This run uses the IHP SG13G2 PDK with a modified .lib file. The gates' delay, capacitance and power values were changed, so the results differ from those of the original IHP SG13G2. The other PDK files (.lef, .gds, wire RC) are unchanged.

==> config.mk <==
export PLATFORM = ihp-sg13g2
export DESIGN_NAME = fifo_pkt_sequencer
export DESIGN_NICKNAME = d
export VERILOG_FILES = /design/src/rtl/fifo_pkt_sequencer.sv
export SDC_FILE = /design/constraint.sdc
export NUM_CORES = 1
export LEC_CHECK = 0
export BUFFER_PORTS_ARGS = -buffer_cell sg13g2_buf_2
export CAP_MARGIN = 20
export CELL_PAD_IN_SITES_DETAIL_PLACEMENT = 0
export CELL_PAD_IN_SITES_GLOBAL_PLACEMENT = 1
export CORE_UTILIZATION = 38
export DETAILED_ROUTE_END_ITERATION = 12
export GPL_TIMING_DRIVEN = 0
export LIB_FILES = /design/modified/sg13g2_stdcell_typ_1p20V_25C.lib
export PLACE_DENSITY = 0.87
export RECOVER_POWER = 25
export SYNTH_ARGS = -nofsm -noshare
export SYNTH_HDL_FRONTEND = slang
export SYNTH_SLANG_ARGS = --single-unit
==> constraint.sdc <==
create_clock -name clk -period 0.9 [get_ports clk]
set_input_delay 0.18 -clock clk [delete_from_list [all_inputs] [get_ports clk]]
set_output_delay 0.18 -clock clk [all_outputs]
set_load 0.01 [all_outputs]
==> src/rtl/fifo_pkt_sequencer.sv <==
// Packet-boundary sequencer for the convertible FIFO: RECV -> CPU -> DRAIN hand-off,
// with a command/status register pair on the peripheral bus.
module fifo_pkt_sequencer #(
    parameter int unsigned CTRL_WIDTH = 8,
    parameter logic [63:0] CMD_ADDR   = 64'h10,
    parameter logic [63:0] STAT_ADDR  = 64'h11,
    parameter int unsigned TIMEOUT    = 65535
) (
    input  logic                  clk,
    input  logic                  rst,
    input  logic                  in_wr,
    input  logic [CTRL_WIDTH-1:0] in_ctrl,
    input  logic                  fifo_empty,
    input  logic [63:0]           cpu_addr,
    input  logic [63:0]           cpu_din,
    input  logic                  cpu_wen,
    output logic [63:0]           cpu_dout,
    output logic [1:0]            mode,
    output logic                  in_block,
    output logic                  drain_start,
    output logic                  irq
);

    localparam int unsigned ST_W   = 3;
    localparam int unsigned CNT_W  = 16;
    localparam int unsigned TMR_W  = 32;
    localparam int unsigned DATA_W = 64;

    localparam logic [ST_W-1:0] S_IDLE  = 3'd0;
    localparam logic [ST_W-1:0] S_HDR   = 3'd1;
    localparam logic [ST_W-1:0] S_BODY  = 3'd2;
    localparam logic [ST_W-1:0] S_CPU   = 3'd3;
    localparam logic [ST_W-1:0] S_DRAIN = 3'd4;

    localparam logic [CNT_W-1:0] CNT_MAX  = 16'hFFFF;
    localparam logic [TMR_W-1:0] TMR_LAST = TMR_W'(TIMEOUT) - TMR_W'(1);

    logic [ST_W-1:0]   state_q,       state_d;
    logic [CNT_W-1:0]  word_cnt_q,    word_cnt_d;
    logic [CNT_W-1:0]  pkt_cnt_q,     pkt_cnt_d;
    logic [CNT_W-1:0]  tmo_cnt_q,     tmo_cnt_d;
    logic [TMR_W-1:0]  tmr_q,         tmr_d;
    logic              err_q,         err_d;
    logic              drain_start_q, drain_start_d;
    logic [DATA_W-1:0] cpu_dout_q,    cpu_dout_d;

    logic              cmd_wr;
    logic              rel_req;
    logic              err_clr;
    logic              ctrl_nz;
    logic              tmo_hit;
    logic [CNT_W-1:0]  word_inc;
    logic [1:0]        state_code;
    logic              unused_din;

    assign unused_din = ^cpu_din[63:2];

    // Next-state, counters and status read data
    always_comb begin
        state_d    = state_q;
        word_cnt_d = word_cnt_q;
        pkt_cnt_d  = pkt_cnt_q;
        tmo_cnt_d  = tmo_cnt_q;
        tmr_d      = tmr_q;
        err_d      = err_q;

        cmd_wr   = cpu_wen && (cpu_addr == CMD_ADDR);
        rel_req  = cmd_wr && cpu_din[0];
        err_clr  = cmd_wr && cpu_din[1];
        ctrl_nz  = (in_ctrl != '0);
        tmo_hit  = (TIMEOUT != 0) && (tmr_q == TMR_LAST);
        word_inc = (word_cnt_q == CNT_MAX) ? word_cnt_q : word_cnt_q + CNT_W'(1);

        // Clear is applied first so a same-cycle error set overrides it
        if (err_clr) begin
            err_d = 1'b0;
        end

        case (state_q)
            S_IDLE: begin
                if (in_wr && ctrl_nz) begin
                    state_d    = S_HDR;
                    word_cnt_d = CNT_W'(1);
                end
            end
            S_HDR: begin
                if (in_wr) begin
                    word_cnt_d = word_inc;
                    if (!ctrl_nz) begin
                        state_d = S_BODY;
                    end
                end
            end
            S_BODY: begin
                if (in_wr) begin
                    word_cnt_d = word_inc;
                    if (ctrl_nz) begin
                        state_d = S_CPU;
                        tmr_d   = '0;
                    end
                end
            end
            S_CPU: begin
                tmr_d = tmr_q + TMR_W'(1);
                if (in_wr) begin
                    err_d = 1'b1;
                end
                if (rel_req) begin
                    state_d = S_DRAIN;
                end else if (tmo_hit) begin
                    state_d   = S_DRAIN;
                    tmo_cnt_d = tmo_cnt_q + CNT_W'(1);
                end
            end
            S_DRAIN: begin
                if (in_wr) begin
                    err_d = 1'b1;
                end
                // drain_start_q marks the first DRAIN cycle, where empty is not yet trusted
                if (!drain_start_q && fifo_empty) begin
                    state_d   = S_IDLE;
                    pkt_cnt_d = pkt_cnt_q + CNT_W'(1);
                end
            end
            default: state_d = S_IDLE;
        endcase

        drain_start_d = (state_d == S_DRAIN) && (state_q != S_DRAIN);

        case (state_q)
            S_CPU:   state_code = 2'd1;
            S_DRAIN: state_code = 2'd2;
            default: state_code = 2'd0;
        endcase

        cpu_dout_d = (cpu_addr == STAT_ADDR)
                   ? {state_code, err_q, 13'd0, pkt_cnt_q, tmo_cnt_q, word_cnt_q}
                   : '0;
    end

    always_ff @(posedge clk) begin
        if (rst) begin
            state_q       <= S_IDLE;
            word_cnt_q    <= '0;
            pkt_cnt_q     <= '0;
            tmo_cnt_q     <= '0;
            tmr_q         <= '0;
            err_q         <= 1'b0;
            drain_start_q <= 1'b0;
            cpu_dout_q    <= '0;
        end else begin
            state_q       <= state_d;
            word_cnt_q    <= word_cnt_d;
            pkt_cnt_q     <= pkt_cnt_d;
            tmo_cnt_q     <= tmo_cnt_d;
            tmr_q         <= tmr_d;
            err_q         <= err_d;
            drain_start_q <= drain_start_d;
            cpu_dout_q    <= cpu_dout_d;
        end
    end

    assign mode        = (state_q == S_CPU)   ? 2'd1 :
                         (state_q == S_DRAIN) ? 2'd2 : 2'd0;
    assign in_block    = (state_q == S_CPU) || (state_q == S_DRAIN);
    assign irq         = (state_q == S_CPU);
    assign drain_start = drain_start_q;
    assign cpu_dout    = cpu_dout_q;

endmodule

==> ihp-sg13g2_excerpts/config.mk <==
# Some lines of ihp-sg13g2/config.mk
# A value set with ?= is a default, which the design's own settings replace.
export DONT_USE_CELLS += \
sg13g2_lgcp_1 \
sg13g2_sighold \
sg13g2_slgcp_1 \
sg13g2_dfrbp_2
export CORE_MARGIN ?= 17.5
export PLACE_DENSITY ?= 0.65
export MIN_ROUTING_LAYER    ?= Metal2
export MAX_ROUTING_LAYER    ?= Metal5
==> ihp-sg13g2_excerpts/tech.lef <==
# Some lines of ihp-sg13g2/lef/sg13g2_tech.lef
LAYER Metal2
  TYPE ROUTING ;
  DIRECTION VERTICAL ;
  PITCH 0.48 ;
  WIDTH 0.20 ;
END Metal2
LAYER Metal3
  TYPE ROUTING ;
  DIRECTION HORIZONTAL ;
  PITCH 0.42 ;
  WIDTH 0.20 ;
END Metal3
LAYER Metal4
  TYPE ROUTING ;
  DIRECTION VERTICAL ;
  PITCH 0.48 ;
  WIDTH 0.20 ;
END Metal4
LAYER Metal5
  TYPE ROUTING ;
  DIRECTION HORIZONTAL ;
  PITCH 0.42 ;
  WIDTH 0.20 ;
END Metal5
# Some lines of ihp-sg13g2/lef/sg13g2_stdcell.lef
SITE CoreSite
  CLASS CORE ;
  SIZE 0.48 BY 3.78 ;
END CoreSite
==> ihp-sg13g2_excerpts/setRC.tcl <==
# Some lines of ihp-sg13g2/setRC.tcl
# kohm/um and pF/um, for estimates until the routed wires are extracted.
set_layer_rc -layer Metal2 -resistance 2.53519E-03 -capacitance 1.69121E-04
set_layer_rc -layer Metal3 -resistance 1.54329E-03 -capacitance 1.82832E-04
set_layer_rc -layer Metal4 -resistance 6.31424E-04 -capacitance 1.66454E-04
set_layer_rc -layer Metal5 -resistance 6.84051E-04 -capacitance 8.57431E-05
set_wire_rc -signal -resistance 2.07259E-03 -capacitance 1.73072E-04
set_wire_rc -clock -resistance 2.48603E-03 -capacitance 1.44812E-04
==> ihp-sg13g2_excerpts/modified/cells.lib <==
/* modified .lib (not the original values) */
/* Excerpt of the modified library that the flow read. It holds, for a selection of cell families,
   the type with the most total area after synthesis of run 1. Some cells of the worst setup path
   after synthesis of run 1 are included. Some of that path's arcs have their delay table, with only
   the index points near the path's slews and loads. Where several tables fit an arc's edges, the
   slowest sets its delay; tables that set no delay on this path are left out. The other tables are
   samples, cut to their first index points. Everything else is left out. */
/* /design/modified/sg13g2_stdcell_typ_1p20V_25C.lib (modified) */
library (sg13g2_stdcell_typ_1p20V_25C) {
  delay_model : table_lookup;
  capacitive_load_unit (1,pf);
  leakage_power_unit : "1pW";
  time_unit : "1ns";
  voltage_unit : "1V";
  nom_voltage : 1.2;
  power_lut_template (POWER_7x7ds1) {
    variable_1 : input_transition_time;
    variable_2 : total_output_net_capacitance;
  }
  lu_table_template (TIMING_DELAY_7x7ds1) {
    variable_1 : input_net_transition;
    variable_2 : total_output_net_capacitance;
  }
  power_lut_template (passive_POWER_7x1ds1) {
    variable_1 : input_transition_time;
  }
  cell (sg13g2_a21oi_1) {
    area : 9.072;
    cell_leakage_power : 89.2921;
    pin (Y) {
      direction : "output";
      function : "!((A1*A2)+B1)";
      timing () {
        related_pin : "A1";
        timing_sense : negative_unate;
        timing_type : combinational;
        cell_rise (TIMING_DELAY_7x7ds1) {
          index_1 ("0.0186, 0.0966, 0.174");
          index_2 ("0.001, 0.0234");
          values ( \
            "0.0295534, 0.112583", \
            "0.0457681, 0.133032", \
            "0.0546441, 0.150225" \
          );
        }
      }
    }
    pin (A1) {
      direction : "input";
      capacitance : 0.00304406;
    }
    pin (A2) {
      direction : "input";
      capacitance : 0.00307998;
    }
    pin (B1) {
      direction : "input";
      capacitance : 0.00290707;
    }
  }
  cell (sg13g2_and2_1) {
    area : 9.072;
    cell_leakage_power : 96.327;
    pin (X) {
      direction : "output";
      function : "(A*B)";
      timing () {
        related_pin : "A";
        timing_sense : positive_unate;
        timing_type : combinational;
        cell_rise (TIMING_DELAY_7x7ds1) {
          index_1 ("0.0186, 0.0966");
          index_2 ("0.001, 0.0234");
          values ( \
            "0.0377896, 0.0769967", \
            "0.0561377, 0.0958996" \
          );
        }
      }
      internal_power () {
        related_pin : "B";
        rise_power (POWER_7x7ds1) {
          index_1 ("0.0186, 0.0966, 0.174");
          index_2 ("0.001, 0.0234, 0.039");
          values ( \
            "0.00913822, 0.00960888, 0.00961163", \
            "0.00884992, 0.00927124, 0.0093839", \
            "0.0087974, 0.00914861, 0.00918926" \
          );
        }
      }
    }
    pin (A) {
      direction : "input";
      capacitance : 0.00193235;
    }
    pin (B) {
      direction : "input";
      capacitance : 0.00192745;
    }
  }
  cell (sg13g2_buf_1) {
    area : 7.2576;
    cell_leakage_power : 79.4282;
    pin (X) {
      direction : "output";
      function : "A";
    }
    pin (A) {
      direction : "input";
      capacitance : 0.00226339;
    }
  }
  cell (sg13g2_buf_4) {
    area : 14.5152;
    pin (X) {
      direction : "output";
      function : "A";
      timing () {
        related_pin : "A";
        timing_sense : positive_unate;
        timing_type : combinational;
        cell_fall (TIMING_DELAY_7x7ds1) {
          index_1 ("0.0186, 0.0966");
          index_2 ("0.001, 0.0936");
          values ( \
            "0.0543268, 0.110182", \
            "0.0868652, 0.143598" \
          );
        }
      }
    }
    pin (A) {
      direction : "input";
      capacitance : 0.00370215;
    }
  }
  cell (sg13g2_dfrbpq_1) {
    area : 48.9888;
    cell_leakage_power : 418.623;
    pin (Q) {
      direction : "output";
      function : "IQ";
      timing () {
        related_pin : "CLK";
        timing_sense : non_unate;
        timing_type : rising_edge;
        cell_rise (TIMING_DELAY_7x7ds1) {
          index_1 ("0.0186, 0.0966");
          index_2 ("0.001, 0.0234, 0.039");
          values ( \
            "0.118797, 0.168383, 0.201303", \
            "0.147351, 0.197374, 0.230382" \
          );
        }
      }
    }
    pin (CLK) {
      direction : "input";
      capacitance : 0.00188338;
      internal_power () {
        rise_power (passive_POWER_7x1ds1) {
          index_1 ("0.0186, 0.0966, 0.174");
          values ( \
            "0.0183377, 0.0176964, 0.0177403" \
          );
        }
      }
    }
    pin (D) {
      direction : "input";
      capacitance : 0.000965342;
    }
    pin (RESET_B) {
      direction : "input";
      capacitance : 0.00345893;
    }
    ff (IQ,IQN) {
      clear : "RESET_B'";
      clocked_on : "CLK";
      next_state : "D";
    }
  }
  cell (sg13g2_inv_1) {
    area : 5.4432;
    cell_leakage_power : 42.2121;
    pin (Y) {
      direction : "output";
      function : "!(A)";
      timing () {
        related_pin : "A";
        timing_sense : negative_unate;
        timing_type : combinational;
        cell_rise (TIMING_DELAY_7x7ds1) {
          index_1 ("0.0186, 0.0966");
          index_2 ("0.001, 0.0234, 0.039");
          values ( \
            "0.0125445, 0.0517871, 0.0781636", \
            "0.0242984, 0.0777012, 0.105129" \
          );
        }
      }
    }
    pin (A) {
      direction : "input";
      capacitance : 0.00226529;
    }
  }
  cell (sg13g2_mux2_1) {
    area : 18.144;
    cell_leakage_power : 113.316;
    pin (X) {
      direction : "output";
      function : "(!S*A0)+(S*A1)";
      timing () {
        related_pin : "S";
        timing_sense : negative_unate;
        timing_type : combinational;
        when : "(A0 * !A1)";
        cell_fall (TIMING_DELAY_7x7ds1) {
          index_1 ("0.0186, 0.0966");
          index_2 ("0.001, 0.0234");
          values ( \
            "0.133063, 0.196497", \
            "0.165112, 0.228477" \
          );
        }
      }
    }
    pin (A0) {
      direction : "input";
      capacitance : 0.00255811;
    }
    pin (A1) {
      direction : "input";
      capacitance : 0.00265384;
    }
    pin (S) {
      direction : "input";
      capacitance : 0.00464629;
    }
  }
  cell (sg13g2_nand4_1) {
    area : 10.8864;
    cell_leakage_power : 56.7745;
    pin (Y) {
      direction : "output";
      function : "!(A*B*C*D)";
      timing () {
        related_pin : "B";
        timing_sense : negative_unate;
        timing_type : combinational;
        cell_fall (TIMING_DELAY_7x7ds1) {
          index_1 ("0.0186, 0.0966, 0.174, 0.3294");
          index_2 ("0.001, 0.0234");
          values ( \
            "0.0477195, 0.166963", \
            "0.06506, 0.188421", \
            "0.0774091, 0.208769", \
            "0.0952526, 0.245775" \
          );
        }
      }
    }
    pin (A) {
      direction : "input";
      capacitance : 0.00200972;
    }
    pin (B) {
      direction : "input";
      capacitance : 0.00210724;
    }
    pin (C) {
      direction : "input";
      capacitance : 0.00212035;
    }
    pin (D) {
      direction : "input";
      capacitance : 0.00209954;
    }
  }
  cell (sg13g2_nor2_1) {
    area : 7.2576;
    cell_leakage_power : 54.7295;
    pin (Y) {
      direction : "output";
      function : "!(A+B)";
      internal_power () {
        related_pin : "B";
        rise_power (POWER_7x7ds1) {
          index_1 ("0.0186, 0.0966, 0.174");
          index_2 ("0.001, 0.0234");
          values ( \
            "0.00334937, 0.00397583", \
            "0.00322429, 0.00359603", \
            "0.00345534, 0.00356287" \
          );
        }
      }
    }
    pin (A) {
      direction : "input";
      capacitance : 0.00228051;
    }
    pin (B) {
      direction : "input";
      capacitance : 0.00218929;
    }
  }
  cell (sg13g2_nor4_2) {
    area : 21.7728;
    pin (Y) {
      direction : "output";
      function : "!(A+B+C+D)";
      timing () {
        related_pin : "D";
        timing_sense : negative_unate;
        timing_type : combinational;
        cell_rise (TIMING_DELAY_7x7ds1) {
          index_1 ("0.0186, 0.0966");
          index_2 ("0.001, 0.0468");
          values ( \
            "0.0448314, 0.244738", \
            "0.0623068, 0.263182" \
          );
        }
      }
    }
    pin (A) {
      direction : "input";
      capacitance : 0.00431916;
    }
    pin (B) {
      direction : "input";
      capacitance : 0.00428787;
    }
    pin (C) {
      direction : "input";
      capacitance : 0.00425404;
    }
    pin (D) {
      direction : "input";
      capacitance : 0.00415048;
    }
  }
  cell (sg13g2_o21ai_1) {
    area : 9.072;
    cell_leakage_power : 69.652;
    pin (Y) {
      direction : "output";
      function : "!((A1+A2)*B1)";
      timing () {
        related_pin : "A1";
        timing_sense : negative_unate;
        timing_type : combinational;
        cell_rise (TIMING_DELAY_7x7ds1) {
          index_1 ("0.0186, 0.0966, 0.174");
          index_2 ("0.001, 0.0234");
          values ( \
            "0.0594889, 0.199028", \
            "0.08486, 0.227868", \
            "0.101357, 0.252551" \
          );
        }
      }
    }
    pin (A1) {
      direction : "input";
      capacitance : 0.00246123;
    }
    pin (A2) {
      direction : "input";
      capacitance : 0.00243864;
    }
    pin (B1) {
      direction : "input";
      capacitance : 0.00234303;
    }
  }
  cell (sg13g2_or2_1) {
    area : 9.072;
    cell_leakage_power : 80.4265;
    pin (X) {
      direction : "output";
      function : "(A+B)";
    }
    pin (A) {
      direction : "input";
      capacitance : 0.00234531;
    }
    pin (B) {
      direction : "input";
      capacitance : 0.00218226;
    }
  }
  cell (sg13g2_or3_1) {
    area : 12.7008;
    pin (X) {
      direction : "output";
      function : "(A+B+C)";
      timing () {
        related_pin : "B";
        timing_sense : positive_unate;
        timing_type : combinational;
        cell_fall (TIMING_DELAY_7x7ds1) {
          index_1 ("0.0186, 0.0966, 0.174");
          index_2 ("0.001, 0.0234");
          values ( \
            "0.0678967, 0.10764", \
            "0.0828242, 0.122709", \
            "0.0938996, 0.134623" \
          );
        }
      }
    }
    pin (A) {
      direction : "input";
      capacitance : 0.00246452;
    }
    pin (B) {
      direction : "input";
      capacitance : 0.00240125;
    }
    pin (C) {
      direction : "input";
      capacitance : 0.00228293;
    }
  }
  cell (sg13g2_tiehi) {
    area : 7.2576;
    cell_leakage_power : 27.8717;
    pin (L_HI) {
      direction : "output";
      function : "1";
    }
  }
  cell (sg13g2_xnor2_1) {
    area : 14.5152;
    cell_leakage_power : 151.918;
    pin (Y) {
      direction : "output";
      function : "!(A^B)";
      timing () {
        related_pin : "A";
        timing_sense : non_unate;
        timing_type : combinational;
        cell_rise (TIMING_DELAY_7x7ds1) {
          index_1 ("0.0186, 0.0966, 0.174");
          index_2 ("0.001, 0.0234, 0.039");
          values ( \
            "0.0500444, 0.171502, 0.254239", \
            "0.0753828, 0.201096, 0.284169", \
            "0.0911234, 0.226658, 0.310448" \
          );
        }
      }
    }
    pin (A) {
      direction : "input";
      capacitance : 0.00505961;
    }
    pin (B) {
      direction : "input";
      capacitance : 0.00457948;
    }
  }
}
(results with the modified .lib)
### Word level (Yosys, flattened, before mapping)

Index checks and enable logic that the tools add are counted.

* bits in registers: 149
* input port bits: 141
* output and inout port bits: 69

* add/subtract/negate cells: 4
* equality and inequality tests: 15
* muxes and demuxes: 22
* bitwise gates (word level): 2
* reduce and logical (&&, ||, !) cells: 19

Operator list (count)
* 64-bit by 5-bit == test with 1-bit output (second input constant): 2
* 32-bit 2-to-1 mux: 2
* 32-bit one-hot mux with 2 select lines: 1
* 16-bit by 1-bit adder with 16-bit output (second input constant): 3
* 16-bit 2-to-1 mux: 3
* 32-bit by 1-bit adder with 32-bit output (second input constant): 1
* 32-bit by 16-bit == test with 1-bit output (second input constant): 1
* 16-bit one-hot mux with 2 select lines: 1
* 3-bit 2-to-1 mux: 8
* 16-bit == test (second input constant): 1
* 3-bit one-hot mux with 5 select lines: 1
* 2-bit inequality test (second input constant): 4
* 8-bit nonzero test: 1
* 3-bit by 2-bit == test with 1-bit output (second input constant): 2
* 3-bit == test (second input constant): 2
* 1-bit logical AND: 6
* 3-bit AND reduction: 2
* 2-bit OR reduction: 3
* 2-bit 2-to-1 mux: 2
* 2-bit one-hot mux with 2 select lines: 1
* 4-bit AND reduction: 1
* 2-bit nonzero test: 2
* 3-bit by 1-bit == test with 1-bit output (second input constant): 1
* 3-bit logical NOT: 1
* other kinds (7): 10

### Longest topological paths before layout

Gate-level depths: netlist of run 1.

* depth after elaboration: 7
* gate-level depth with buffers: 10
* gate-level depth less buffers: 7

### Worst setup path after synthesis of run 1

Ideal clock, no wire load.

* path type: reg2reg
* from: reg tmr_q[11]
* to: reg tmo_cnt_q[14]
* library setup time: 0.092 ns
* data arrival time: 0.852 ns
* setup slack: -0.044 ns
* cell stages (with the launch flop): 9
* buffers on the path: 2
* path through: dfrbpq_1 -> nand4_1 -> or3_1 -> buf_4 -> nor3_2 -> nand4_1 -> buf_4 -> nor4_2 -> mux2_1

* longest elaborated chain between the ends: 2

RTL lines
* from (decl): line 42 `logic [TMR_W-1:0] tmr_q, tmr_d;`
* from (signal assigned): line 156 `tmr_q <= tmr_d;`
* 32-bit by 16-bit == test with 1-bit output: line 71 `tmo_hit = (TIMEOUT != 0) && (tmr_q == TMR_LAST);`
* 3-bit AND reduction (no source line)
* to (signal assigned): line 155 `tmo_cnt_q <= tmo_cnt_d;`
* to (decl): line 41 `logic [CNT_W-1:0] tmo_cnt_q, tmo_cnt_d;`

Every way passes these cells.
A chain may end at the register's enable or synchronous reset.

### Final worst setup path of run 1

* from: reg tmr_q[10]
* to: reg tmo_cnt_q[14]

The elaborated chain is that of the path after synthesis.

### The excerpt's cells in the synthesized netlist of run 1

Cells by type
* dfrbpq_1: count 136, area 6662.5 um^2
* nor2_1: count 82, area 595.1 um^2
* and2_1: count 64, area 580.6 um^2
* a21oi_1: count 62, area 562.5 um^2
* o21ai_1: count 41, area 372.0 um^2
* buf_1: count 50, area 362.9 um^2
* nand4_1: count 29, area 315.7 um^2
* mux2_1: count 15, area 272.2 um^2
* inv_1: count 31, area 168.7 um^2
* xnor2_1: count 10, area 145.2 um^2
* nor4_2: count 5, area 108.9 um^2
* buf_4: count 6, area 87.1 um^2
* or2_1: count 9, area 81.6 um^2
* or3_1: count 4, area 50.8 um^2
* tiehi: count 1, area 7.3 um^2
* types not in the excerpt (19): count 221, area 2262.4 um^2
* all cells: count 766, area 12635.3 um^2

### Worst setup path after synthesis of run 1, arc by arc

Ideal clock, no wire load.

* path type: reg2reg
* launch clock arrival: 0.0000 ns

Arc by arc
* dfrbpq_1: pins CLK->Q, transitions rise->rise, slew at the input 0.0000 ns, fanout 5, load 0.0122 pF, arc delay 0.1366 ns
* nand4_1: pins C->Y, transitions rise->fall, slew at the input 0.0456 ns, fanout 3, load 0.0069 pF, arc delay 0.0907 ns
* or3_1: pins B->X, transitions fall->fall, slew at the input 0.0775 ns, fanout 1, load 0.0036 pF, arc delay 0.0837 ns
* buf_4: pins A->X, transitions fall->fall, slew at the input 0.0191 ns, fanout 7, load 0.0182 pF, arc delay 0.0649 ns
* nor3_2: pins A->Y, transitions fall->rise, slew at the input 0.0252 ns, fanout 6, load 0.0155 pF, arc delay 0.0984 ns
* nand4_1: pins B->Y, transitions rise->fall, slew at the input 0.0979 ns, fanout 1, load 0.0036 pF, arc delay 0.0793 ns
* buf_4: pins A->X, transitions fall->fall, slew at the input 0.0569 ns, fanout 5, load 0.0166 pF, arc delay 0.0798 ns
* nor4_2: pins D->Y, transitions fall->rise, slew at the input 0.0252 ns, fanout 1, load 0.0047 pF, arc delay 0.0624 ns
* mux2_1: pins S->X, transitions rise->fall, slew at the input 0.0750 ns, fanout 1, load 0.0010 pF, arc delay 0.1562 ns

* data arrival time: 0.8520 ns
* required time: 0.8082 ns
* setup slack: -0.0438 ns

(results with the modified .lib)
==> impl_metrics.prom, run 1 <==
# TYPE chip_impl_metric gauge
chip_impl_metric{name="synth_largest_type_area_fraction",unit=""} 0.527
chip_impl_metric{name="grt_pass1_vias",unit=""} 6583
chip_impl_metric{name="power_dens_cells",unit="nW/µm²"} 1440
chip_impl_metric{name="cp.buffers_inverters",unit=""} 2
chip_impl_metric{name="placement_rows",unit=""} 47
chip_impl_metric{name="yosys_warnings",unit=""} 1
chip_impl_info{name="worst_setup_path_start_kind",value="flop"} 1
chip_impl_metric{name="port-buffer-count",unit=""} 133
chip_impl_metric{name="post_synth.cell_area_avg",unit="µm²"} 16.5
chip_impl_metric{name="final.setup.tns",unit="ns"} -2.11
chip_impl_metric{name="initial_utilization",unit=""} 0.391
chip_impl_metric{name="ys_types",unit=""} 34
chip_impl_metric{name="global_route_wire_length_before_repair",unit="mm"} 43.0
chip_impl_metric{name="detail_route.iter0.violations",unit=""} 394
chip_impl_metric{name="worstMarginPinSlew",unit="ns"} 0.191
chip_impl_metric{name="instances_no_fill",unit=""} 1202
chip_impl_info{name="min_from",value="cpu_din[1]"} 1
chip_impl_info{name="r2r_start",value="tmr_q[10]$_SDFFE_PP0P_"} 1
chip_impl_metric{name="core_region_area",unit="µm²"} 32300
chip_impl_metric{name="vdd_drop_max",unit="mV"} 23.9
chip_impl_metric{name="globalplace.congestion",unit=""} 0.615
chip_impl_info{name="critPathCaptureType",value="flop"} 1
chip_impl_info{name="status",value="finished, violations left"} 1
chip_impl_metric{name="netlist_instances",unit=""} 766
chip_impl_metric{name="critPathArrivalTime",unit="ns"} 1.30
chip_impl_metric{name="dieArea",unit="µm²"} 47200
chip_impl_info{name="highest_layer",value="Metal4"} 1
chip_impl_metric{name="hold_viol",unit=""} 0
chip_impl_metric{name="routedLengthmetal2",unit="mm"} 15.6
chip_impl_metric{name="synth.cell_area",unit="µm²"} 12600
chip_impl_metric{name="final_cell_area",unit="µm²"} 18200
chip_impl_metric{name="grtUsageTotal",unit=""} 0.0780
chip_impl_metric{name="die-width",unit="µm"} 217
chip_impl_metric{name="detail_route.wirelength",unit="mm"} 29.0
chip_impl_info{name="crit_path_cell_trace",value="nand4_1, or3_1, nor3_2, buf_2, nand4_1, buf_4, nor4_2, mux2_1"} 1
chip_impl_metric{name="die_height",unit="µm"} 217
chip_impl_metric{name="antenna_cells",unit=""} 0
chip_impl_metric{name="dp.final_hpwl",unit="mm"} 20.7
chip_impl_metric{name="finalSetupViolations",unit=""} 31
chip_impl_metric{name="clockBufferDepth",unit=""} 3
chip_impl_info{name="cts_tree",value="built"} 1
chip_impl_metric{name="final_antenna_net_count",unit=""} 0
chip_impl_metric{name="cp_slowest_stage_delay",unit="ns"} 0.16
chip_impl_metric{name="share_of_synthesized_area_occupied_by_flip_flops_and_latches",unit=""} 0.527
chip_impl_metric{name="via_per_inst",unit=""} 5.51
chip_impl_metric{name="fmaxAchievable",unit="MHz"} 933
chip_impl_info{name="critical-path-top-delay-family",value="simple AND/OR/NAND/NOR gates"} 1
chip_impl_metric{name="wl_per_cell",unit="µm"} 24.1
chip_impl_metric{name="final_max_slew_viol_count",unit=""} 0
chip_impl_metric{name="pin_count_of_the_biggest_net_entering_global_routing",unit=""} 17
chip_impl_metric{name="place.detailed.instances",unit=""} 1076
chip_impl_info{name="synth_area_leader_cell",value="sg13g2_dfrbpq_1"} 1
chip_impl_info{name="criticalPathCategory",value="flop to flop"} 1
chip_impl_metric{name="least_setup_slack_across_all_paths_after_layout",unit="ns"} -0.172
chip_impl_metric{name="wl_metal3",unit="mm"} 12.3
chip_impl_metric{name="n_fill_cell",unit=""} 1761
chip_impl_info{name="timing.critical_path.from",value="tmr_q[10]$_SDFFE_PP0P_"} 1
chip_impl_info{name="violations",value="fanout limit, setup timing"} 1
chip_impl_metric{name="clock_latency",unit="ns"} 0.32
chip_impl_metric{name="max_cap_violations",unit=""} 0
chip_impl_info{name="cts_root_buf",value="sg13g2_buf_8"} 1
chip_impl_info{name="crit_path_frequent_cell",value="sg13g2_nand4_1"} 1
chip_impl_info{name="most_used_flip_flop_cell_after_synthesis",value="sg13g2_dfrbpq_1"} 1
chip_impl_info{name="post-synth-top-count-cell",value="sg13g2_dfrbpq_1"} 1
chip_impl_metric{name="layout-drive-gt1-share",unit=""} 0.253
chip_impl_metric{name="cts.sinks",unit=""} 136
chip_impl_info{name="synth_area_leaders",value="sg13g2_dfrbpq_1 53%, sg13g2_nor2_1 4.7%, sg13g2_and2_1 4.6%"} 1
chip_impl_metric{name="fin_crit_sh",unit=""} 1.19
chip_impl_metric{name="area_growth_syn_to_fin",unit="%"} 44.3
chip_impl_metric{name="io_pins",unit=""} 210
chip_impl_metric{name="clkSlewWorstSetupHoldPaths",unit="ns"} 0.02
chip_impl_info{name="critPathSlowestCell",value="sg13g2_mux2_1"} 1
chip_impl_metric{name="maxSlewHeadroom",unit=""} 0.924
chip_impl_metric{name="tap-cell-count",unit=""} 0
chip_impl_metric{name="instance_area_at_placement",unit="µm²"} 15200
chip_impl_metric{name="route.vias.total",unit=""} 6619
chip_impl_metric{name="cts_hold_repair.buffers",unit=""} 0
chip_impl_metric{name="worst-path-max-fanout",unit=""} 5
chip_impl_metric{name="cts_inserted_buffers",unit=""} 49
chip_impl_metric{name="hold-worst-slack",unit="ns"} 0.0569
chip_impl_metric{name="finClkSkew",unit="ns"} 0.00782
chip_impl_info{name="path_category_of_the_worst_min_delay_check",value="input pin to flop"} 1
chip_impl_metric{name="h_tree_lvl_count",unit=""} 5
chip_impl_metric{name="worst-endpoint-required",unit="ns"} 1.12
chip_impl_info{name="synth.top_cells.by_count",value="136 x sg13g2_dfrbpq_1, 82 x sg13g2_nor2_1, 64 x sg13g2_and2_1"} 1
chip_impl_metric{name="post-route-drc-count",unit=""} 0
chip_impl_metric{name="grt_overflow",unit=""} 0
chip_impl_metric{name="final_nets",unit=""} 1337
chip_impl_metric{name="power.static_leakage",unit="nW"} 542
chip_impl_metric{name="post-route-min-period",unit="ns"} 1.07
chip_impl_metric{name="wl_metal4",unit="mm"} 1.10
chip_impl_info{name="grt_setup_unrepaired",value="yes"} 1
chip_impl_metric{name="ys_seq_elements",unit=""} 136
chip_impl_metric{name="initial_antenna_violation_count",unit=""} 0
chip_impl_metric{name="fanout_violations",unit=""} 1
chip_impl_metric{name="first_pass_iters",unit=""} 5
## cells by family after synthesis
| group | Yosys count | share of synthesized area |
|---|---|---|
| compound gates | 114 | 0.0850 |
| xor+xnor | 18 | 0.0207 |
| buf+inv | 96 | 0.0554 |
| flops | 136 | 0.527 |
| mux | 15 | 0.0215 |
| other cells | 2 | 0.00115 |
| simple gates | 385 | 0.289 |
## registers in the layout (all words and copies together) (netlist names)
name	cells
cpu_dout	51
drain_start	1
err_q	1
pkt_cnt_q	16
state_q	3
tmo_cnt_q	16
tmr_q	32
word_cnt_q	16
## power by group
part / internal (mW) / switching, mW / total (mW)
Clock: 10.1 / 1.98 / 12.0
Combinational: 0.360 / 0.235 / 0.595
Sequential: 13.6 / 0.00501 / 13.6
Total: 24.1 / 2.22 / 26.3
## worst min-delay path, delay by kind of cell
kind            cells  cell delay (ns)
buf+inv             1             0.05
compound gates      1             0.04
simple gates        2             0.06
## final timing paths
kind,end,slack (ns),depth (start not counted)
max,tmo_cnt_q[14]$_SDFFE_PP0P_,-0.17,8
min,err_q$_SDFF_PP0_,0.06,4
max reg2reg,tmo_cnt_q[14]$_SDFFE_PP0P_,-0.17,8
min reg2reg,cpu_dout[47]$_SDFF_PP0_,0.19,1
## area by class of cell
cell class,count,area [µm²],share of cell area
Tie cell,149,1080,0.0593
Buffer,52,591,0.0324
Timing Repair Buffer,245,2560,0.140
Inverter,31,183,0.0100
Multi-Input combinational cell,532,5550,0.304
Sequential cell,136,6710,0.368
Clock buffer,57,1560,0.0857
## what timing repair did
action / in CTS / in global routing
setup buffers: 36 / 55
endpoints found under the setup margin: 103 / 75
gates resized for setup: 94 / 86
pin swaps: 21 / 52
## through the flow
step                setup WS [ns]   util  total power, mW
floorplan                 -0.0126      -             13.9
global placement           -0.308  0.462             14.2
detailed placement         -0.518  0.469             14.2
CTS                        -0.191  0.539             26.2
global route               -0.177  0.564             26.7
finish                     -0.172  0.564             26.3
## cell usage in the layout (no fill, tap or decap), drive strengths merged, types with 5 or more instances in the layout
master	Yosys	layout
a21oi	63	63
and2	64	64
and3	6	6
and4	6	6
buf	65	354
dfrbpq	136	136
inv	31	31
mux2	15	15
nand2	30	30
nand2b	6	6
nand3	26	26
nand3b	14	14
nand4	29	29
nor2	82	82
nor2b	16	16
nor3	43	43
nor4	45	45
o21ai	41	41
or2	9	9
or4	5	5
tiehi	1	136
tielo	1	13
xnor2	10	10
xor2	8	8
## layer usage
layer	vias up	GRT usage
Metal5	-	0
Metal4	0	0.00251
Metal3	178	0.123
Metal2	2961	0.194
Metal1	3480	-
Power figures use the tool's default switching activity.
==> inputs of run 2 (changes only) <==
--- a/config.mk
+++ b/config.mk
@@ -14,7 +14,6 @@
 export GPL_TIMING_DRIVEN = 0
 export LIB_FILES = /design/modified/sg13g2_stdcell_typ_1p20V_25C.lib
 export PLACE_DENSITY = 0.87
-export RECOVER_POWER = 25
 export SYNTH_ARGS = -nofsm -noshare
 export SYNTH_HDL_FRONTEND = slang
 export SYNTH_SLANG_ARGS = --single-unit
(results with the modified .lib)
==> run 2 against run 1 <==
Net effect:
- flip-flop and latch count unchanged
- first-iteration DRC count down 2.5%
- highest routed layer is now Metal5
- utilization up 0.095 points
- largest power group unchanged
- sequential share of layout area down 0.062 points
- the flow still finishes with violations (fanout limit, setup timing)
==> impl_metrics.prom, run 2 (synthesis results as in run 1) <==
# TYPE chip_impl_metric gauge
chip_impl_metric{name="p_int",unit="mW"} 24.1
chip_impl_metric{name="power_frac_comb",unit=""} 0.023
chip_impl_metric{name="worst-path-max-fanout",unit=""} 4
chip_impl_metric{name="instance_area_at_placement",unit="µm²"} 15200
chip_impl_metric{name="grt_overflow",unit=""} 0
chip_impl_info{name="violations",value="fanout limit, setup timing"} 1
chip_impl_metric{name="core_region_area",unit="µm²"} 32300
chip_impl_metric{name="detail_route.iter0.violations",unit=""} 384
chip_impl_metric{name="cts_hold_repair.buffers",unit=""} 0
chip_impl_metric{name="least_setup_slack_across_all_paths_after_layout",unit="ns"} -0.173
chip_impl_metric{name="clockBufferDepth",unit=""} 3
chip_impl_info{name="cts_tree",value="built"} 1
chip_impl_metric{name="groute.layer.metal3.usage",unit=""} 0.123
chip_impl_metric{name="cts_inserted_buffers",unit=""} 49
chip_impl_metric{name="pin_count_of_the_biggest_net_entering_global_routing",unit=""} 17
chip_impl_info{name="r2r_start",value="tmr_q[30]$_SDFFE_PP0P_"} 1
chip_impl_metric{name="dieArea",unit="µm²"} 47200
chip_impl_metric{name="power_dens_cells",unit="nW/µm²"} 1440
chip_impl_metric{name="final_antenna_net_count",unit=""} 0
chip_impl_info{name="min_from",value="cpu_din[1]"} 1
chip_impl_metric{name="min_delay_path_depth",unit=""} 4
chip_impl_metric{name="final_nets",unit=""} 1337
chip_impl_info{name="layout_common_cells",value="150 x sg13g2_buf_2, 136 x sg13g2_tiehi, 115 x sg13g2_buf_1"} 1
chip_impl_metric{name="globalplace.congestion",unit=""} 0.615
chip_impl_metric{name="die-width",unit="µm"} 217
chip_impl_info{name="cts_root_buf",value="sg13g2_buf_8"} 1
chip_impl_info{name="worst_setup_path_start_kind",value="flop"} 1
chip_impl_metric{name="initial_utilization",unit=""} 0.391
chip_impl_metric{name="h_tree_lvl_count",unit=""} 5
chip_impl_metric{name="hold-worst-slack",unit="ns"} 0.0571
chip_impl_metric{name="fanout_violations",unit=""} 1
chip_impl_info{name="critPathCaptureType",value="flop"} 1
chip_impl_metric{name="worstMarginPinSlew",unit="ns"} 0.181
chip_impl_metric{name="finalSetupViolations",unit=""} 30
chip_impl_metric{name="area_growth_syn_to_fin",unit="%"} 44.6
chip_impl_metric{name="grtUsagemetal4",unit=""} 0.00251
chip_impl_metric{name="via_per_inst",unit=""} 5.51
chip_impl_metric{name="worst-endpoint-required",unit="ns"} 1.12
chip_impl_metric{name="placement_rows",unit=""} 47
chip_impl_metric{name="layout-drive-gt1-share",unit=""} 0.267
chip_impl_info{name="final_common_cell",value="sg13g2_buf_2"} 1
chip_impl_metric{name="detail_route.wirelength",unit="mm"} 28.9
chip_impl_metric{name="critPathArrivalTime",unit="ns"} 1.30
chip_impl_metric{name="p_clk_frac",unit=""} 0.458
chip_impl_info{name="path_category_of_the_worst_min_delay_check",value="input pin to flop"} 1
chip_impl_metric{name="port-buffer-count",unit=""} 133
chip_impl_metric{name="post-route-drc-count",unit=""} 0
chip_impl_info{name="globalRoute.busiestLayer",value="Metal2"} 1
chip_impl_info{name="criticalPathCategory",value="flop to flop"} 1
chip_impl_metric{name="power.sequential.fraction",unit=""} 0.519
chip_impl_info{name="timing.rr.end",value="tmo_cnt_q[14]$_SDFFE_PP0P_"} 1
chip_impl_metric{name="grtUsageTotal",unit=""} 0.0780
chip_impl_metric{name="clkSlewWorstSetupHoldPaths",unit="ns"} 0.02
chip_impl_metric{name="first_pass_iters",unit=""} 5
chip_impl_metric{name="max_cap_violations",unit=""} 0
chip_impl_metric{name="antenna_cells",unit=""} 0
chip_impl_metric{name="global_route_wire_length_before_repair",unit="mm"} 43.0
chip_impl_metric{name="grt_pass1_vias",unit=""} 6583
chip_impl_metric{name="largest_register_ff_count",unit=""} 51
chip_impl_metric{name="fmaxAchievable",unit="MHz"} 932
chip_impl_metric{name="clock_latency",unit="ns"} 0.32
chip_impl_info{name="min_to",value="err_q$_SDFF_PP0_"} 1
chip_impl_metric{name="r2r.worst_path.cells",unit=""} 8
chip_impl_info{name="grt_setup_unrepaired",value="yes"} 1
chip_impl_metric{name="final.setup.tns",unit="ns"} -2.10
chip_impl_metric{name="global_route.usage.metal2",unit=""} 0.194
chip_impl_metric{name="wl_per_cell",unit="µm"} 24.1
chip_impl_metric{name="initial_antenna_violation_count",unit=""} 0
chip_impl_metric{name="dp.final_hpwl",unit="mm"} 20.7
chip_impl_metric{name="cts.sinks",unit=""} 136
chip_impl_metric{name="power_switching_share",unit=""} 0.0846
chip_impl_metric{name="fin_crit_sh",unit=""} 1.19
chip_impl_metric{name="io_pins",unit=""} 210
chip_impl_metric{name="place_ws",unit="ns"} -0.518
chip_impl_metric{name="netSwitchingPower",unit="mW"} 2.22
chip_impl_metric{name="post-route-min-period",unit="ns"} 1.07
chip_impl_metric{name="final_max_slew_viol_count",unit=""} 0
chip_impl_metric{name="maxSlewHeadroom",unit=""} 0.928
chip_impl_metric{name="vdd_drop_max",unit="mV"} 23.9
chip_impl_metric{name="die_height",unit="µm"} 217
chip_impl_metric{name="power.static_leakage",unit="nW"} 542
chip_impl_metric{name="tap-cell-count",unit=""} 0
chip_impl_metric{name="hold_viol",unit=""} 0
chip_impl_metric{name="route.vias.total",unit=""} 6624
chip_impl_metric{name="finClkSkew",unit="ns"} 0.00783
chip_impl_metric{name="final_cell_area",unit="µm²"} 18300
chip_impl_metric{name="timing.reg2reg.setup_slack",unit="ns"} -0.17
chip_impl_info{name="status",value="finished, violations left"} 1
==> run 2: worst max-delay path by stage <==
| stage | slack, ns | to | cells after the start | from |
|---|---|---|---|---|
| finish | -0.17 | tmo_cnt_q[14]$_SDFFE_PP0P_ | 8 | tmr_q[30]$_SDFFE_PP0P_ |
| global route | -0.18 | tmo_cnt_q[14]$_SDFFE_PP0P_ | 8 | tmr_q[30]$_SDFFE_PP0P_ |
| CTS | -0.19 | mode[0] | 10 | state_q[1]$_SDFF_PP0_ |
| detailed placement | -0.52 | tmr_q[29]$_SDFFE_PP0P_ | 10 | in_ctrl[6] |
| global placement | -0.31 | cpu_dout[63]$_SDFF_PP0_ | 8 | cpu_addr[42] |
| floorplan | -0.01 | tmo_cnt_q[14]$_SDFFE_PP0P_ | 8 | tmr_q[9]$_SDFFE_PP0P_ |
==> run 2: power by group through the flow <==
stage                     clock, mW  sequential (mW)  combinational [mW]
after detailed placement          0             13.7               0.470
final                          12.0             13.6               0.595
after CTS                      12.1             13.6               0.482
after global routing           12.5             13.6               0.645
after floorplan                   0             13.7               0.201
after global placement            0             13.7               0.445
==> run 2: through the flow <==
step	power, mW	util	instances
global route	26.7	0.565	1202
global placement	14.2	0.462	1046
finish	26.3	0.565	1202
CTS	26.2	0.539	1160
floorplan	13.9	-	913
detailed placement	14.2	0.469	1076
==> run 2: final cells by class <==
class | instances | area (µm²)
timing repair buffer | 245 | 2590
tie | 149 | 1080
sequential | 136 | 6710
buffer | 52 | 591
fill | 1757 | 14100
inverter | 31 | 183
clock buffer | 57 | 1560
multi-input combinational | 532 | 5550
==> run 2: timing repair <==
item | in CTS | in global routing
setup buffers | 36 | 55
endpoints found under the setup margin | 103 | 75
pin swaps | 21 | 52
gates resized for setup | 94 | 86
cloned | 0 | 0
==> run 2: critical path, stage by stage (launching register included) <==
cell	delay [ns]
sg13g2_dfrbpq_1	0.17
sg13g2_nor4_2	0.12
sg13g2_nand4_1	0.10
sg13g2_nor3_2	0.12
sg13g2_buf_2	0.10
sg13g2_nand4_1	0.07
sg13g2_buf_4	0.09
sg13g2_nor4_2	0.07
sg13g2_mux2_1	0.16
==> run 2: layer usage <==
| metal | routed length [µm] | vias up |
|---|---|---|
| Metal5 | 14 | - |
| Metal1 | - | 3483 |
| Metal4 | 1280 | 2 |
| Metal3 | 12300 | 195 |
| Metal2 | 15400 | 2944 |
==> inputs of run 3 (changes only) <==
--- a/config.mk
+++ b/config.mk
@@ -13,7 +13,8 @@
 export DETAILED_ROUTE_END_ITERATION = 12
 export GPL_TIMING_DRIVEN = 0
 export LIB_FILES = /design/modified/sg13g2_stdcell_typ_1p20V_25C.lib
-export PLACE_DENSITY = 0.87
+export PLACE_DENSITY = 0.91
+export SLEW_MARGIN = 0
 export SYNTH_ARGS = -nofsm -noshare
 export SYNTH_HDL_FRONTEND = slang
 export SYNTH_SLANG_ARGS = --single-unit
(results with the modified .lib)
==> run 3 against run 2 <==
Net effect:
- utilization fell by 1.2 points
- register-to-register slack improved by 0.04 ns
- maximum frequency rose by 4.2%
- sequential power barely moved
- clock power barely moved
- sequential share of layout area rose by 0.88 points
- the flow still finishes with violations (fanout limit, setup timing)
==> impl_metrics.prom, run 3 (synthesis results as in run 1) <==
# TYPE chip_impl_metric gauge
chip_impl_info{name="violations",value="fanout limit, setup timing"} 1
chip_impl_metric{name="cp.buffers_inverters",unit=""} 2
chip_impl_metric{name="post-route-min-period",unit="ns"} 1.03
chip_impl_metric{name="instance_area_at_placement",unit="µm²"} 15200
chip_impl_metric{name="post-route-drc-count",unit=""} 0
chip_impl_info{name="timing.rr.end",value="tmo_cnt_q[14]$_SDFFE_PP0P_"} 1
chip_impl_metric{name="area_growth_syn_to_fin",unit="%"} 41.4
chip_impl_metric{name="worst-path-max-fanout",unit=""} 7
chip_impl_metric{name="dieArea",unit="µm²"} 47200
chip_impl_metric{name="power.static_leakage",unit="nW"} 551
chip_impl_metric{name="clockBufferDepth",unit=""} 3
chip_impl_metric{name="power_switching_share",unit=""} 0.0841
chip_impl_metric{name="finClkSkew",unit="ns"} 0.00595
chip_impl_metric{name="hold-worst-slack",unit="ns"} 0.0523
chip_impl_metric{name="power_dens_cells",unit="nW/µm²"} 1470
chip_impl_metric{name="die_height",unit="µm"} 217
chip_impl_metric{name="power.sequential.fraction",unit=""} 0.521
chip_impl_metric{name="global_route_wire_length_before_repair",unit="mm"} 43.6
chip_impl_metric{name="antenna_cells",unit=""} 0
chip_impl_metric{name="final_antenna_net_count",unit=""} 0
chip_impl_metric{name="port-buffer-count",unit=""} 133
chip_impl_metric{name="initial_antenna_violation_count",unit=""} 0
chip_impl_metric{name="final_cell_area",unit="µm²"} 17900
chip_impl_metric{name="wl_per_cell",unit="µm"} 24.3
chip_impl_metric{name="layout-drive-gt1-share",unit=""} 0.266
chip_impl_metric{name="first_pass_iters",unit=""} 5
chip_impl_info{name="crit_path_cell_trace",value="nor4_2, nand4_1, nor3_2, buf_2, nand4_1, buf_4, nor4_2, mux2_1"} 1
chip_impl_metric{name="grt_pass1_vias",unit=""} 6644
chip_impl_metric{name="vdd_drop_max",unit="mV"} 27.8
chip_impl_metric{name="maxSlewHeadroom",unit=""} 0.916
chip_impl_info{name="worst_setup_path_start_kind",value="flop"} 1
chip_impl_metric{name="critPathArrivalTime",unit="ns"} 1.25
chip_impl_metric{name="cts.sinks",unit=""} 136
chip_impl_metric{name="final_max_slew_viol_count",unit=""} 0
chip_impl_metric{name="hold_viol",unit=""} 0
chip_impl_metric{name="cts_inserted_buffers",unit=""} 49
chip_impl_info{name="crit_path_end",value="tmo_cnt_q[14]$_SDFFE_PP0P_"} 1
chip_impl_metric{name="cp_slowest_stage_delay",unit="ns"} 0.16
chip_impl_info{name="min_from",value="cpu_din[1]"} 1
chip_impl_metric{name="placement_rows",unit=""} 47
chip_impl_metric{name="detail_route.iter0.violations",unit=""} 361
chip_impl_metric{name="max_cap_violations",unit=""} 0
chip_impl_info{name="critical-path-top-delay-family",value="simple AND/OR/NAND/NOR gates"} 1
chip_impl_metric{name="least_setup_slack_across_all_paths_after_layout",unit="ns"} -0.130
chip_impl_metric{name="tap-cell-count",unit=""} 0
chip_impl_metric{name="place_ws",unit="ns"} -0.553
chip_impl_info{name="cts_root_buf",value="sg13g2_buf_8"} 1
chip_impl_info{name="status",value="finished, violations left"} 1
chip_impl_info{name="r2r_start",value="tmr_q[0]$_SDFFE_PP0P_"} 1
chip_impl_info{name="timing.critical_path.from",value="tmr_q[0]$_SDFFE_PP0P_"} 1
chip_impl_metric{name="h_tree_lvl_count",unit=""} 5
chip_impl_metric{name="fin_crit_sh",unit=""} 1.14
chip_impl_metric{name="fanout_violations",unit=""} 1
chip_impl_metric{name="initial_utilization",unit=""} 0.391
chip_impl_metric{name="grtUsageTotal",unit=""} 0.0787
chip_impl_metric{name="power_frac_comb",unit=""} 0.021
chip_impl_metric{name="io_pins",unit=""} 210
chip_impl_metric{name="p_int",unit="mW"} 24.0
chip_impl_metric{name="dp.final_hpwl",unit="mm"} 20.3
chip_impl_metric{name="worstMarginPinSlew",unit="ns"} 0.211
chip_impl_metric{name="worst-endpoint-required",unit="ns"} 1.12
chip_impl_metric{name="netSwitchingPower",unit="mW"} 2.20
chip_impl_metric{name="cp.depth",unit=""} 8
chip_impl_metric{name="via_per_inst",unit=""} 5.60
chip_impl_metric{name="die-width",unit="µm"} 217
chip_impl_metric{name="p_clk_frac",unit=""} 0.459
chip_impl_metric{name="detail_route.wirelength",unit="mm"} 28.5
chip_impl_metric{name="route.vias.total",unit=""} 6577
chip_impl_info{name="layout_common_cells",value="148 x sg13g2_buf_2, 136 x sg13g2_tiehi, 106 x sg13g2_dfrbpq_1"} 1
chip_impl_info{name="critPathSlowestCell",value="sg13g2_mux2_1"} 1
chip_impl_metric{name="final_nets",unit=""} 1310
chip_impl_metric{name="largest_register_ff_count",unit=""} 51
chip_impl_info{name="criticalPathCategory",value="flop to flop"} 1
chip_impl_metric{name="grt_overflow",unit=""} 0
chip_impl_metric{name="clock_latency",unit="ns"} 0.31
chip_impl_metric{name="final.setup.tns",unit="ns"} -1.24
chip_impl_info{name="final_common_cell",value="sg13g2_buf_2"} 1
chip_impl_metric{name="pin_count_of_the_biggest_net_entering_global_routing",unit=""} 17
chip_impl_metric{name="globalplace.congestion",unit=""} 0.606
chip_impl_metric{name="fmaxAchievable",unit="MHz"} 971
chip_impl_metric{name="r2r.worst_path.cells",unit=""} 8
chip_impl_metric{name="finalSetupViolations",unit=""} 19
chip_impl_metric{name="core_region_area",unit="µm²"} 32300
chip_impl_metric{name="clkSlewWorstSetupHoldPaths",unit="ns"} 0.02
chip_impl_info{name="grt_setup_unrepaired",value="yes"} 1
chip_impl_info{name="critPathCaptureType",value="flop"} 1
chip_impl_metric{name="post-layout-total-power",unit="mW"} 26.2
chip_impl_metric{name="timing.reg2reg.setup_slack",unit="ns"} -0.13
chip_impl_info{name="cts_tree",value="built"} 1
chip_impl_info{name="path_category_of_the_worst_min_delay_check",value="input pin to flop"} 1
==> run 3: worst min path at each step <==
stage,endpoint,depth (start not counted)
2_1_floorplan,cpu_dout[61]$_SDFF_PP0_,1
3_3_place_gp,cpu_dout[21]$_SDFF_PP0_,1
3_5_place_dp,cpu_dout[21]$_SDFF_PP0_,1
4_1_cts,err_q$_SDFF_PP0_,4
5_1_grt,state_q[1]$_SDFF_PP0_,3
6_report,err_q$_SDFF_PP0_,4
==> run 3: final cells by class <==
class,instances,area (µm²)
repair buffers,220,2220
inverters,31,181
clock buffers,57,1560
fillers,1740,14500
multi-input cells,532,5530
flip-flops and latches,136,6720
tie cells,149,1080
plain buffers,50,573
==> run 3: power groups by stage <==
stage	Combinational [mW]	Sequential [mW]	Clock, mW
final	0.542	13.6	12.0
after global routing	0.593	13.6	12.4
after CTS	0.483	13.6	12.1
after detailed placement	0.468	13.7	0
after global placement	0.441	13.7	0
after floorplan	0.201	13.7	0
==> run 3: what timing repair did <==
item                                    4_1_cts  5_1_grt
resized for setup                           101       61
setup buffers                                28       35
endpoints found under the setup margin       87      109
pin swaps                                    19       36
cloned                                        0        0
endpoints found under the hold margin         0        0
hold buffers                                  0        0
==> run 3: metrics by stage <==
stage / instances / utilization
global placement: 1046 / 0.462
CTS: 1153 / 0.538
global route: 1175 / 0.553
detailed placement: 1076 / 0.469
floorplan: 913 / -
finish: 1175 / 0.553
==> run 3: worst min-delay path, delay by kind of cell <==
kind / cells / cell delay (ns)
AOI/OAI and AO/OA: 1 / 0.03
buffers and inverters: 1 / 0.05
and+or+nand+nor: 2 / 0.06
==> run 3: layer usage <==
metal / wire, µm / up-vias / GRT usage
Metal1: - / 3433 / -
Metal2: 15300 / 2954 / 0.200
Metal3: 12200 / 186 / 0.123
Metal4: 1040 / 4 / 0.000465
Metal5: 11 / - / 0
